<file path="src/rtl/usb_tx_pkg.sv">
// Shared types for the USB low/full-speed transmitter.
//   d_port_t    : line state driven onto D+/D- (J, K, SE0)
//   tx_state_t  : transmitter FSM states, padded to a full 3-bit space
//   SYNC_PATTERN: byte shifted out (LSB first) as the packet SYNC field
//   nrzi_toggle : J<->K swap used by NRZI encoding and stuff bits
package types;

  // Encoded as {D+, D-}.
  typedef enum logic [1:0] {
    SE0 = 2'b00,
    K   = 2'b01,
    J   = 2'b10
  } d_port_t;

  // All eight encodings are named so the state register decodes fully.
  typedef enum logic [2:0] {
    ST_IDLE    = 3'd0,
    ST_SYNC    = 3'd1,
    ST_DATA    = 3'd2,
    ST_STUFF   = 3'd3,
    ST_EOP_SE0 = 3'd4,
    ST_EOP_J   = 3'd5,
    ST_RSVD6   = 3'd6,
    ST_RSVD7   = 3'd7
  } tx_state_t;

  localparam logic [7:0] SYNC_PATTERN = 8'h80;

  function automatic d_port_t nrzi_toggle(input d_port_t lvl);
    return (lvl == J) ? K : J;
  endfunction

endpackage

</file>
<file path="src/rtl/usb_tx_bit_timer.sv">
// Bit-period timer: counts 0..CLK_DIV-1 and flags the terminal count.
//   clk    : system clock
//   reset  : asynchronous, active-high
//   clear  : holds the count at zero (no strobes while asserted)
//   strobe : high during the last cycle of each bit period
module bit_timer #(
  parameter int CLK_DIV = 16
) (
  input  logic clk,
  input  logic reset,
  input  logic clear,
  output logic strobe
);

  localparam int CW = $clog2(CLK_DIV);
  localparam logic [CW-1:0] TERMINAL = CW'(CLK_DIV - 1);

  logic [CW-1:0] count;

  assign strobe = (count == TERMINAL) && !clear;

  // NOTE: state registers use non-blocking assignment so every flop samples
  // the pre-edge values of its neighbours, independent of block ordering.
  always_ff @(posedge clk or posedge reset) begin
    if (reset) begin
      count <= '0;
    end else if (clear || strobe) begin
      count <= '0;
    end else begin
      count <= count + CW'(1);
    end
  end

endmodule

</file>
<file path="src/rtl/usb_tx.sv">
// USB 2.0 low/full-speed packet transmitter.
// Takes bytes from the SIE over a valid/ready handshake and drives one
// packet: SYNC, NRZI-encoded bit-stuffed payload, then EOP (SE0 SE0 J).
//   clk    : system clock
//   reset  : asynchronous, active-high
//   data   : byte from SIE, sent LSB first
//   valid  : SIE has a byte on data, held until ready
//   ready  : one-cycle pulse, data captured (coincides with bit 0 on d)
//   active : high from first SYNC bit until end of EOP J bit
//   oe     : port output enable
//   d      : driven line state
module usb_tx
  import types::*;
#(
  parameter int CLK_DIV = 16
) (
  input  logic       clk,
  input  logic       reset,
  input  logic [7:0] data,
  input  logic       valid,
  output logic       ready,
  output logic       active,
  output logic       oe,
  output d_port_t    d
);

  tx_state_t  state, state_n;
  logic [7:0] shift, shift_n;
  logic [2:0] bit_idx, bit_idx_n;   // bit within byte; reused as EOP SE0 counter
  logic [2:0] ones, ones_n;         // consecutive transmitted ones
  d_port_t    d_n;
  logic       oe_n, active_n, ready_n;
  logic       strobe;

  // Scratch for the "begin a new payload bit" action shared by three paths.
  logic       start_bit, bit_val, adv, byte_end;
  d_port_t    lvl_base;
  logic [2:0] ones_base;

  bit_timer #(.CLK_DIV(CLK_DIV)) u_bit_timer (
    .clk    (clk),
    .reset  (reset),
    .clear  (state == ST_IDLE),
    .strobe (strobe)
  );

  // NOTE: every variable assigned here gets a default first; otherwise a
  // path that skips an assignment would infer a latch.
  always_comb begin
    state_n   = state;
    shift_n   = shift;
    bit_idx_n = bit_idx;
    ones_n    = ones;
    d_n       = d;
    oe_n      = oe;
    active_n  = active;
    ready_n   = 1'b0;
    start_bit = 1'b0;
    bit_val   = 1'b0;
    lvl_base  = d;
    ones_base = ones;
    adv       = 1'b0;
    byte_end  = 1'b0;

    case (state)
      ST_IDLE: begin
        d_n      = J;
        oe_n     = 1'b0;
        active_n = 1'b0;
        if (valid) begin
          // Packet starts from a J level with a clean ones count.
          state_n   = ST_SYNC;
          shift_n   = SYNC_PATTERN;
          bit_idx_n = 3'd0;
          lvl_base  = J;
          ones_base = 3'd0;
          start_bit = 1'b1;
          bit_val   = SYNC_PATTERN[0];
          oe_n      = 1'b1;
          active_n  = 1'b1;
        end
      end
      ST_SYNC, ST_DATA: begin
        if (strobe) begin
          if (ones == 3'd6) begin
            state_n = ST_STUFF;
            d_n     = nrzi_toggle(d);
            ones_n  = 3'd0;
          end else if (bit_idx == 3'd7) begin
            byte_end = 1'b1;
          end else begin
            adv = 1'b1;
          end
        end
      end
      ST_STUFF: begin
        // Bit index was not advanced by the stuff bit, so bit 7 here means
        // the stuff was owed after the last bit of the byte.
        if (strobe) begin
          if (bit_idx == 3'd7) begin
            byte_end = 1'b1;
          end else begin
            adv     = 1'b1;
            state_n = ST_DATA;
          end
        end
      end
      ST_EOP_SE0: begin
        if (strobe) begin
          if (bit_idx == 3'd0) begin
            bit_idx_n = 3'd1;
          end else begin
            state_n = ST_EOP_J;
            d_n     = J;
          end
        end
      end
      ST_EOP_J: begin
        if (strobe) begin
          state_n  = ST_IDLE;
          d_n      = J;
          oe_n     = 1'b0;
          active_n = 1'b0;
        end
      end
      default: begin
        state_n  = ST_IDLE;
        d_n      = J;
        oe_n     = 1'b0;
        active_n = 1'b0;
      end
    endcase

    if (adv) begin
      bit_idx_n = bit_idx + 3'd1;
      shift_n   = {1'b0, shift[7:1]};
      start_bit = 1'b1;
      bit_val   = shift[1];
    end

    if (byte_end) begin
      if (valid) begin
        state_n   = ST_DATA;
        shift_n   = data;
        bit_idx_n = 3'd0;
        ready_n   = 1'b1;
        start_bit = 1'b1;
        bit_val   = data[0];
      end else begin
        state_n   = ST_EOP_SE0;
        d_n       = SE0;
        bit_idx_n = 3'd0;
      end
    end

    // NRZI: a 0 toggles the line, a 1 holds it and extends the ones run.
    if (start_bit) begin
      if (bit_val) begin
        d_n    = lvl_base;
        ones_n = ones_base + 3'd1;
      end else begin
        d_n    = nrzi_toggle(lvl_base);
        ones_n = 3'd0;
      end
    end
  end

  always_ff @(posedge clk or posedge reset) begin
    if (reset) begin
      state   <= ST_IDLE;
      shift   <= '0;
      bit_idx <= '0;
      ones    <= '0;
      d       <= J;
      oe      <= 1'b0;
      active  <= 1'b0;
      ready   <= 1'b0;
    end else begin
      state   <= state_n;
      shift   <= shift_n;
      bit_idx <= bit_idx_n;
      ones    <= ones_n;
      d       <= d_n;
      oe      <= oe_n;
      active  <= active_n;
      ready   <= ready_n;
    end
  end

endmodule
</file>
<file path="config.mk">
export PLATFORM = ihp-sg13g2
export DESIGN_NAME = usb_tx
export DESIGN_NICKNAME = d
export VERILOG_FILES = /design/src/rtl/usb_tx_pkg.sv /design/src/rtl/usb_tx_bit_timer.sv /design/src/rtl/usb_tx.sv
export SDC_FILE = /design/constraint.sdc
export NUM_CORES = 1
export LEC_CHECK = 0
export BUFFER_PORTS_ARGS = -buffer_cell sg13g2_buf_2
export CORE_MARGIN = 30
export CORE_UTILIZATION = 58
export DETAILED_ROUTE_END_ITERATION = 10
export PLACE_DENSITY = 0.82
export SKIP_CTS_REPAIR_TIMING = 1
export SLEW_MARGIN = 5
export SYNTH_ARGS = -nofsm -noshare
export SYNTH_HDL_FRONTEND = slang
export SYNTH_SLANG_ARGS = --single-unit
</file>
<file path="constraint.sdc">
create_clock -name clk -period 1.3 [get_ports clk]
set_input_delay 0 -clock clk [delete_from_list [all_inputs] [get_ports clk]]
set_output_delay 0 -clock clk [all_outputs]
set_load 0.01 [all_outputs]
</file>
==> results.cfg, run 1 <==
[setup_path]
slowest_stage = dfrbpq_1
crit_top_cell = buf_2
worstPathArrival_ns = 1.33
cp-end-kind = flop
critPathTopFamily = simple AND/OR/NAND/NOR gates
critPathMaxFanout = 8
critPathMaxStageDelay_ns = 0.25
path_class = reg -> reg
startpoint_type = flop
worstPathCellList = nand4_1 > buf_2 > or3_1 > nor3_2 > buf_2 > mux2_2
cp.buffers_inverters = 2
cp.required_ns = 1.39

[floorplan]
rows = 17
start_util_pct = 60.41
nWellTaps = 0
die_x_um = 126.3
die_h_um = 126.3
core_area_um2 = 4226
ios = 16
die-area_um2 = 15960

[synthesis]
synth.most_common_cell = dfrbpq_1
yosysWarnings = 1
synth_area_leaders = dfrbpq_1 46%, nand2_1 6.3%, o21ai_1 4.3%
synth_cell_types = 33
synthCells = 160
synth_commonest_cells = 24 x dfrbpq_1, 22 x nand2_1, 12 x o21ai_1
synth_top_area_share_pct = 46.06
yosysSeqAreaShare_pct = 46.06
synth-main-ff-cell = dfrbpq_1
syn_avg_cell_area_um2 = 15.96
ys_seq_elements = 24
synthesis.area_um2 = 2553
yosysTopAreaCell = dfrbpq_1
synth_nets = 171

[clock_network]
root_buffer = buf_2
cts.sinks = 24
clk_latency_ns = 0.20
htree_levels = 2
numCtsBuffers = 5
path_clk_slew_ns = 0.07
clockBufferDepth = 2
cts_tree = built

[sta]
hold_ws_ns = 0.08733
drv_fanout = 0
timing.slew.headroom_pct = 90.62
period_share_pct = 94.81
setup-tns-final_ns = 0
setup_viol = 0
slew_violations = 0
worstMarginPinSlew_ns = 0.2353
final_hold_viol_count = 0
period_needed_ns = 1.233
rsz0062_at_grt = yes
max_clock_freq_mhz = 811.3
setup_ws_ns = 0.06744
clock_skew_ns = 0.009106

[detailed_routing]
vias_per_cell = 6.507
vias = 1308
first_iter_violations = 93
final_antenna_net_count = 0
drt-pass1-iter-count = 4
wl_metal2_um = 2497
dr_wl_metal4_um = 210
wirelength_um = 4784
wl_per_cell_um = 23.80
route.metal3.wl_um = 2076
drcViolationCount = 0

[global_route]
first_global_vias = 1157
grt_pass1_wl_um = 6991
grt_max_degree = 9
antenna_found_initial = 0
grt_usage_pct = 3.970
overflow = 0

[layout]
fin_util_pct = 68.31
insertedDiodeCount = 0
area_growth_pct = 13.08
stdcell_count = 201
fin_nets = 214
drive_above_1_share_pct = 16.92

[power_and_ir_drop]
combPwrFrac_pct = 28.0
power_frac_seq_pct = 62.8
switching_share_pct = 27.02
power.internal_mw = 1.745
total_leakage_power_nw = 101.5
vdd_drop_max_mv = 9.966
p_clk_share_pct = 9.2
p_sw_mw = 0.6463
power_density_nw_per_um2 = 828.5

[placed_design]
dp_slack_ns = 0.08456
hpwl_um = 3537
io_buffer_count = 15
dp.cells = 185
place_congestion = 0.5093

[run_status]
status = complete, no violations

[min_path]
hold_class = in -> reg

[run]
maxCapViolations = 0
## logic make-up after synthesis
family	after synthesis	share of synthesized area, %
buffers and inverters	19	7.606
xor gates and xnor gates	4	2.275
and+or+nand+nor	71	25.52
DFF	24	46.06
AOI/OAI and AO/OA	38	15.55
muxes	4	2.986
## area by class of cell
cell class | count | area (um2)
clock buffer | 5 | 45.36
fill | 201 | 1339
inverter | 10 | 54.43
multi-input combinational | 117 | 1183
sequential | 24 | 1178
timing repair buffer | 45 | 426.4
## metal layers
layer	part of all wire [%]	track usage, %
Metal2	52	10.37
Metal3	43	5.989
Metal4	4.4	0
Metal5	0	0
## state kept, by name, summed over array words and instances (netlist names)
| signal | count |
|---|---|
| shift | 7 |
| u_bit_timer.count | 4 |
| bit_idx | 3 |
| ones | 3 |
| state | 3 |
| d | 2 |
| oe | 1 |
| ready | 1 |
## layout by cell type, fill, tap and decap left out, drive strengths merged, types with 3 or more instances in the layout
cell type	count
a22oi	10
buf	43
a21oi	9
nor3	9
nand3b	3
nor4	3
mux2	4
nand2	22
o21ai	12
nand3	5
and2	5
dfrbpq	24
dlygate4sd3	7
or2	3
nor2	11
nand4	4
a21o	5
inv	10
## worst paths after layout
path | from | end | slack (ns) | depth (start not counted)
max | u_bit_timer.count[0] | shift[6] | 0.07 | 6
min | valid | state[1] | 0.09 | 3
max reg2reg | u_bit_timer.count[0] | shift[6] | 0.07 | 6
min reg2reg | oe | oe | 0.31 | 2
max in group asynchronous | reset | ones[1] | 0.87 | 3
min in group asynchronous | reset | shift[6] | 0.13 | 2
## per-stage QoR
step	area [um2]	total power, mW
CTS	2736	2.374
detailed placement	2691	2.162
floorplan	2553	1.989
global placement	2691	2.115
finish	2887	2.392
global route	2887	2.513
## power by group through the flow
stage          Sequential, mW  Combinational (mW)  Clock (mW)
2_1_floorplan            1.48               0.511           0
3_5_place_dp             1.51               0.650           0
6_report                 1.50               0.671       0.220
5_1_grt                  1.52               0.747       0.249
3_3_place_gp             1.50               0.612           0
4_1_cts                  1.49               0.653       0.226
## tightest hold or removal path, stage by stage
cell and delay (ns):
buf_2 0.09, nor2_1 0.10, nor3_1 0.06
(Power assumes the default switching activity.)
==> inputs of run 2 (changes only) <==
--- a/config.mk
+++ b/config.mk
@@ -6,10 +6,11 @@
 export NUM_CORES = 1
 export LEC_CHECK = 0
 export BUFFER_PORTS_ARGS = -buffer_cell sg13g2_buf_2
+export CAP_MARGIN = 30
 export CORE_MARGIN = 30
 export CORE_UTILIZATION = 58
 export DETAILED_ROUTE_END_ITERATION = 10
-export PLACE_DENSITY = 0.82
+export PLACE_DENSITY = 0.81
 export SKIP_CTS_REPAIR_TIMING = 1
 export SLEW_MARGIN = 5
 export SYNTH_ARGS = -nofsm -noshare
==> run 2 against run 1 <==
  * Largest power group unchanged
  * Clock skew decreased by 0.0032 ns
  * Power increased by 0.90%
  * Sequential power about the same
  * Core utilization increased by 0.13 points
  * Die area unchanged
  * Fmax decreased by 0.27%
  * First-iteration DRC count decreased by 16%
  * Via count decreased by 1.1%
  * Clock-buffer cell count unchanged
  * Sequential cell count unchanged
  * Setup slack got worse by 0.0033 ns
  * Largest cell class is now sequential cells
  * Critical path type unchanged
==> results.cfg, run 2 (synthesis results as in run 1) <==
[run_status]
status = complete, no violations

[placed_design]
dp.cells = 183
place_congestion = 0.5036
io_buffer_count = 15
hpwl_um = 3615

[setup_path]
cp-end-kind = flop
critPathMaxStageDelay_ns = 0.23
reg2reg_to = bit_idx[2]
worstPathCellList = or2_2 > a21oi_2 > or3_1 > buf_1 > and2_2 > a22oi_1 > o21ai_1
worstPathArrival_ns = 1.31
path_class = reg -> reg
cp.buffers_inverters = 1
ff2ff_setup_slack_ns = 0.06
critPathMaxFanout = 6
startpoint_type = flop
cp.required_ns = 1.37
critPathTopFamily = simple AND/OR/NAND/NOR gates
startpoint = state[0]
r2r-start = state[0]
slowest_stage = dfrbpq_1
r2r_cells = 7

[global_route]
grt_usage_pct = 4.098
first_global_vias = 1226
overflow = 0
top_usage_layer = Metal2
antenna_found_initial = 0
grtUsagemetal3_pct = 6.214
grt_pass1_wl_um = 7243
grt.metal2_usage_pct = 10.66
grt_max_degree = 9
grtUsagemetal4_pct = 0

[layout]
area_growth_pct = 13.29
largestRegisters = shift: 7 flops, u_bit_timer.count: 4 flops
register_area_um2 = 1185
fin_nets = 213
drive_above_1_share_pct = 19.00
largest-register = shift
final_common_cell = buf_2
largest_reg_flops = 7
insertedDiodeCount = 0
layout_common_cells = 23 x buf_2, 22 x nand2_1, 19 x dfrbpq_1
multi_input_area_um2 = 1185
stdcell_count = 200
nFillCells = 209

[clock_network]
htree_levels = 2
root_buffer = buf_2
cts.sinks = 24
cts_tree = built
clockBufferDepth = 2
path_clk_slew_ns = 0.06
numCtsBuffers = 5
clk_latency_ns = 0.19

[sta]
worstMarginPinSlew_ns = 0.2711
clock_skew_ns = 0.005904
slew_violations = 0
max_clock_freq_mhz = 809.1
setup-tns-final_ns = 0
period_needed_ns = 1.236
timing.slew.headroom_pct = 89.19
rsz0062_at_grt = yes
setup_viol = 0
drv_fanout = 0
period_share_pct = 95.07
final_hold_viol_count = 0

[power_and_ir_drop]
switching_share_pct = 26.88
power_density_nw_per_um2 = 834.4
p_clk_share_pct = 9.1
power.internal_mw = 1.764
p_sw_mw = 0.6488
total_leakage_power_nw = 98.99
power_frac_seq_pct = 62.9
p_total_mw = 2.413
combPwrFrac_pct = 28.1
vdd_drop_max_mv = 6.813

[floorplan]
ios = 16
die-area_um2 = 15960
rows = 17
nWellTaps = 0
start_util_pct = 60.41
die_x_um = 126.3
die_h_um = 126.3
core_area_um2 = 4226

[detailed_routing]
first_iter_violations = 78
drcViolationCount = 0
wirelength_um = 4772
vias = 1294
final_antenna_net_count = 0
drt-pass1-iter-count = 4
wl_per_cell_um = 23.86
vias_per_cell = 6.470

[min_path]
hold_class = in -> reg
hold_path_depth = 3
hold_path_end = state[1]
hp-start = valid

[run]
maxCapViolations = 0
[run 2: power by group through the flow]
stage / logic [mW] / clock network, mW / registers (mW)
after global routing: 0.744 / 0.248 / 1.54
after global placement: 0.614 / 0 / 1.50
final: 0.678 / 0.219 / 1.52
after detailed placement: 0.641 / 0 / 1.52
after CTS: 0.644 / 0.231 / 1.50
after floorplan: 0.511 / 0 / 1.48
[run 2: worst reg2reg max path, stage delays in order (launching register included)]
cell,delay (ns)
dfrbpq_1,0.23
or2_2,0.18
a21oi_2,0.12
or3_1,0.12
buf_1,0.14
and2_2,0.16
a22oi_1,0.07
o21ai_1,0.09
[run 2: final cells by class]
| class | count | share of cell area [%] |
|---|---|---|
| Clock buffer | 5 | 1.568 |
| Inverter | 10 | 1.882 |
| Multi-Input combinational cell | 117 | 40.97 |
| Sequential cell | 24 | 40.97 |
| Timing Repair Buffer | 44 | 14.62 |
[run 2: worst max path at each step]
stage | endpoint | depth (start not counted)
6_report | bit_idx[2] | 7
5_1_grt | ones[2] | 6
4_1_cts | bit_idx[2] | 7
3_5_place_dp | bit_idx[2] | 7
3_3_place_gp | d[1] | 7
2_1_floorplan | shift[6] | 7
[run 2: metrics by stage]
stage / util, % / worst slack, ns / instance area (um2) / hold slack (ns)
after global routing: 68.44 / -0.03714 / 2892 / 0.07318
after detailed placement: 63.29 / 0.06903 / 2674 / 0.1636
after floorplan: - / 0.1021 / 2553 / 0.09350
after CTS: 64.36 / 0.04380 / 2720 / -0.05955
final: 68.44 / 0.06412 / 2892 / 0.06825
after global placement: 63.29 / 0.1228 / 2674 / 0.1594
[run 2: layer usage]
layer	vias up	wire, um	share of wire [%]
Metal5	-	0	0
Metal4	0	186	3.9
Metal3	42	1921	40
Metal2	592	2664	56
Metal1	660	-	-
==> inputs of run 3 (changes only) <==
==> constraint.sdc (replaced) <==
create_clock -name clk -period 1.4 [get_ports clk]
set_input_delay 0 -clock clk [delete_from_list [all_inputs] [get_ports clk]]
set_output_delay 0 -clock clk [all_outputs]
set_load 0.01 [all_outputs]
==> run 3 against run 2 <==
  * Non-clock buffer count down 5
  * Cell count down 2.5%
  * Via count down 1.7%
  * Critical path type unchanged
  * Setup slack better by 0.054 ns
  * Sequential power down 9%
  * Largest cell class is now multi-input combinational cells
==> results.cfg, run 3 (synthesis results as in run 1) <==
[floorplan]
nWellTaps = 0
rows = 17
die_x_um = 126.3
start_util_pct = 60.41
ios = 16
die-area_um2 = 15960
core_area_um2 = 4226
die_h_um = 126.3

[power_and_ir_drop]
combPwrFrac_pct = 27.2
switching_share_pct = 26.74
p_sw_mw = 0.5873
total_leakage_power_nw = 101.7
p_clk_share_pct = 9.7
vdd_drop_max_mv = 4.690
power_density_nw_per_um2 = 774.5
power.internal_mw = 1.609
power_frac_seq_pct = 63.1
p_total_mw = 2.196

[layout]
fin_nets = 208
nFillCells = 212
register_area_um2 = 1176
layout_common_cells = 24 x dfrbpq_1, 22 x nand2_1, 22 x buf_2
final_common_cell = dfrbpq_1
drive_above_1_share_pct = 15.38
stdcell_count = 195
largest_reg_flops = 7
largest-register = shift
multi_input_area_um2 = 1183
area_growth_pct = 11.09
insertedDiodeCount = 0
largestRegisters = shift: 7 flops, u_bit_timer.count: 4 flops

[clock_network]
clockBufferDepth = 2
cts.sinks = 24
path_clk_slew_ns = 0.07
htree_levels = 2
numCtsBuffers = 5
root_buffer = buf_2
cts_tree = built
clk_latency_ns = 0.20

[setup_path]
slowest_stage = dfrbpq_1
critPathMaxFanout = 8
cp.required_ns = 1.49
critPathTopFamily = simple AND/OR/NAND/NOR gates
critPathMaxStageDelay_ns = 0.25
path_class = reg -> reg
cp-end-kind = flop
worstPathArrival_ns = 1.37
cp.buffers_inverters = 1
startpoint_type = flop
worstPathCellList = nand4_1 > buf_1 > nor3_2 > and2_1 > mux2_1 > mux2_2

[run_status]
status = complete, no violations

[placed_design]
place_congestion = 0.5040
dp.cells = 181
io_buffer_count = 15
hpwl_um = 3462

[run]
maxCapViolations = 0

[global_route]
first_global_vias = 1189
overflow = 0
grt_usage_pct = 3.856
antenna_found_initial = 0
grt_max_degree = 9
grt_pass1_wl_um = 7020

[sta]
rsz0062_at_grt = no
drv_fanout = 0
setup-tns-final_ns = 0
timing.slew.headroom_pct = 90.46
slew_violations = 0
final_hold_viol_count = 0
max_clock_freq_mhz = 780.2
clock_skew_ns = 0.008943
setup_viol = 0
period_share_pct = 91.55
period_needed_ns = 1.282
worstMarginPinSlew_ns = 0.2391

[detailed_routing]
final_antenna_net_count = 0
drt-pass1-iter-count = 4
wl_per_cell_um = 23.65
vias = 1272
wirelength_um = 4612
vias_per_cell = 6.523
first_iter_violations = 163
drcViolationCount = 0

[min_path]
hold_class = in -> reg
run 3: metrics by stage:
stage	cell area [um2]	setup WS, ns	util (%)	hold slack (ns)
2_1_floorplan	2553	0.2021	-	0.09350
3_3_place_gp	2662	0.1836	62.99	0.1589
3_5_place_dp	2662	0.1270	62.99	0.1640
4_1_cts	2707	0.09957	64.06	-0.05379
5_1_grt	2836	0.02209	67.11	0.07765
6_report	2836	0.1183	67.11	0.08568
run 3: power groups by stage:
stage | clock network, mW | registers [mW] | logic (mW)
2_1_floorplan | 0 | 1.37 | 0.475
3_3_place_gp | 0 | 1.39 | 0.568
3_5_place_dp | 0 | 1.40 | 0.586
4_1_cts | 0.218 | 1.38 | 0.591
5_1_grt | 0.238 | 1.41 | 0.659
6_report | 0.214 | 1.39 | 0.597
run 3: per-layer routing:
| metal | GRT usage (%) | wire length [um] | vias to the layer above |
|---|---|---|---|
| Metal1 | - | - | 650 |
| Metal2 | 9.788 | 2339 | 559 |
| Metal3 | 6.034 | 1866 | 63 |
| Metal4 | 0 | 406 | 0 |
| Metal5 | 0 | 0 | - |
run 3: layout make-up:
class | count | area share [%]
inverter | 10 | 1.919
clock buffer | 5 | 1.599
sequential | 24 | 41.46
timing repair buffer | 39 | 13.31
multi-input combinational | 117 | 41.71
run 3: worst register-to-register path: cells and delay by family (launching register included):
| family | cells | stage delay, ns |
|---|---|---|
| buffers and inverters | 1 | 0.17 |
| muxes | 2 | 0.32 |
| and+or+nand+nor | 3 | 0.42 |
| DFF | 1 | 0.25 |
run 3: final timing paths:
path,start,end,slack [ns],cells after the start
min in group asynchronous,reset,u_bit_timer.count[3],0.12,2
worst min-delay path,valid,state[1],0.09,3
worst max register to register,u_bit_timer.count[0],shift[6],0.12,6
worst max-delay path,u_bit_timer.count[0],shift[6],0.12,6
worst min register to register,oe,oe,0.32,2
max in group asynchronous,reset,bit_idx[1],0.98,3
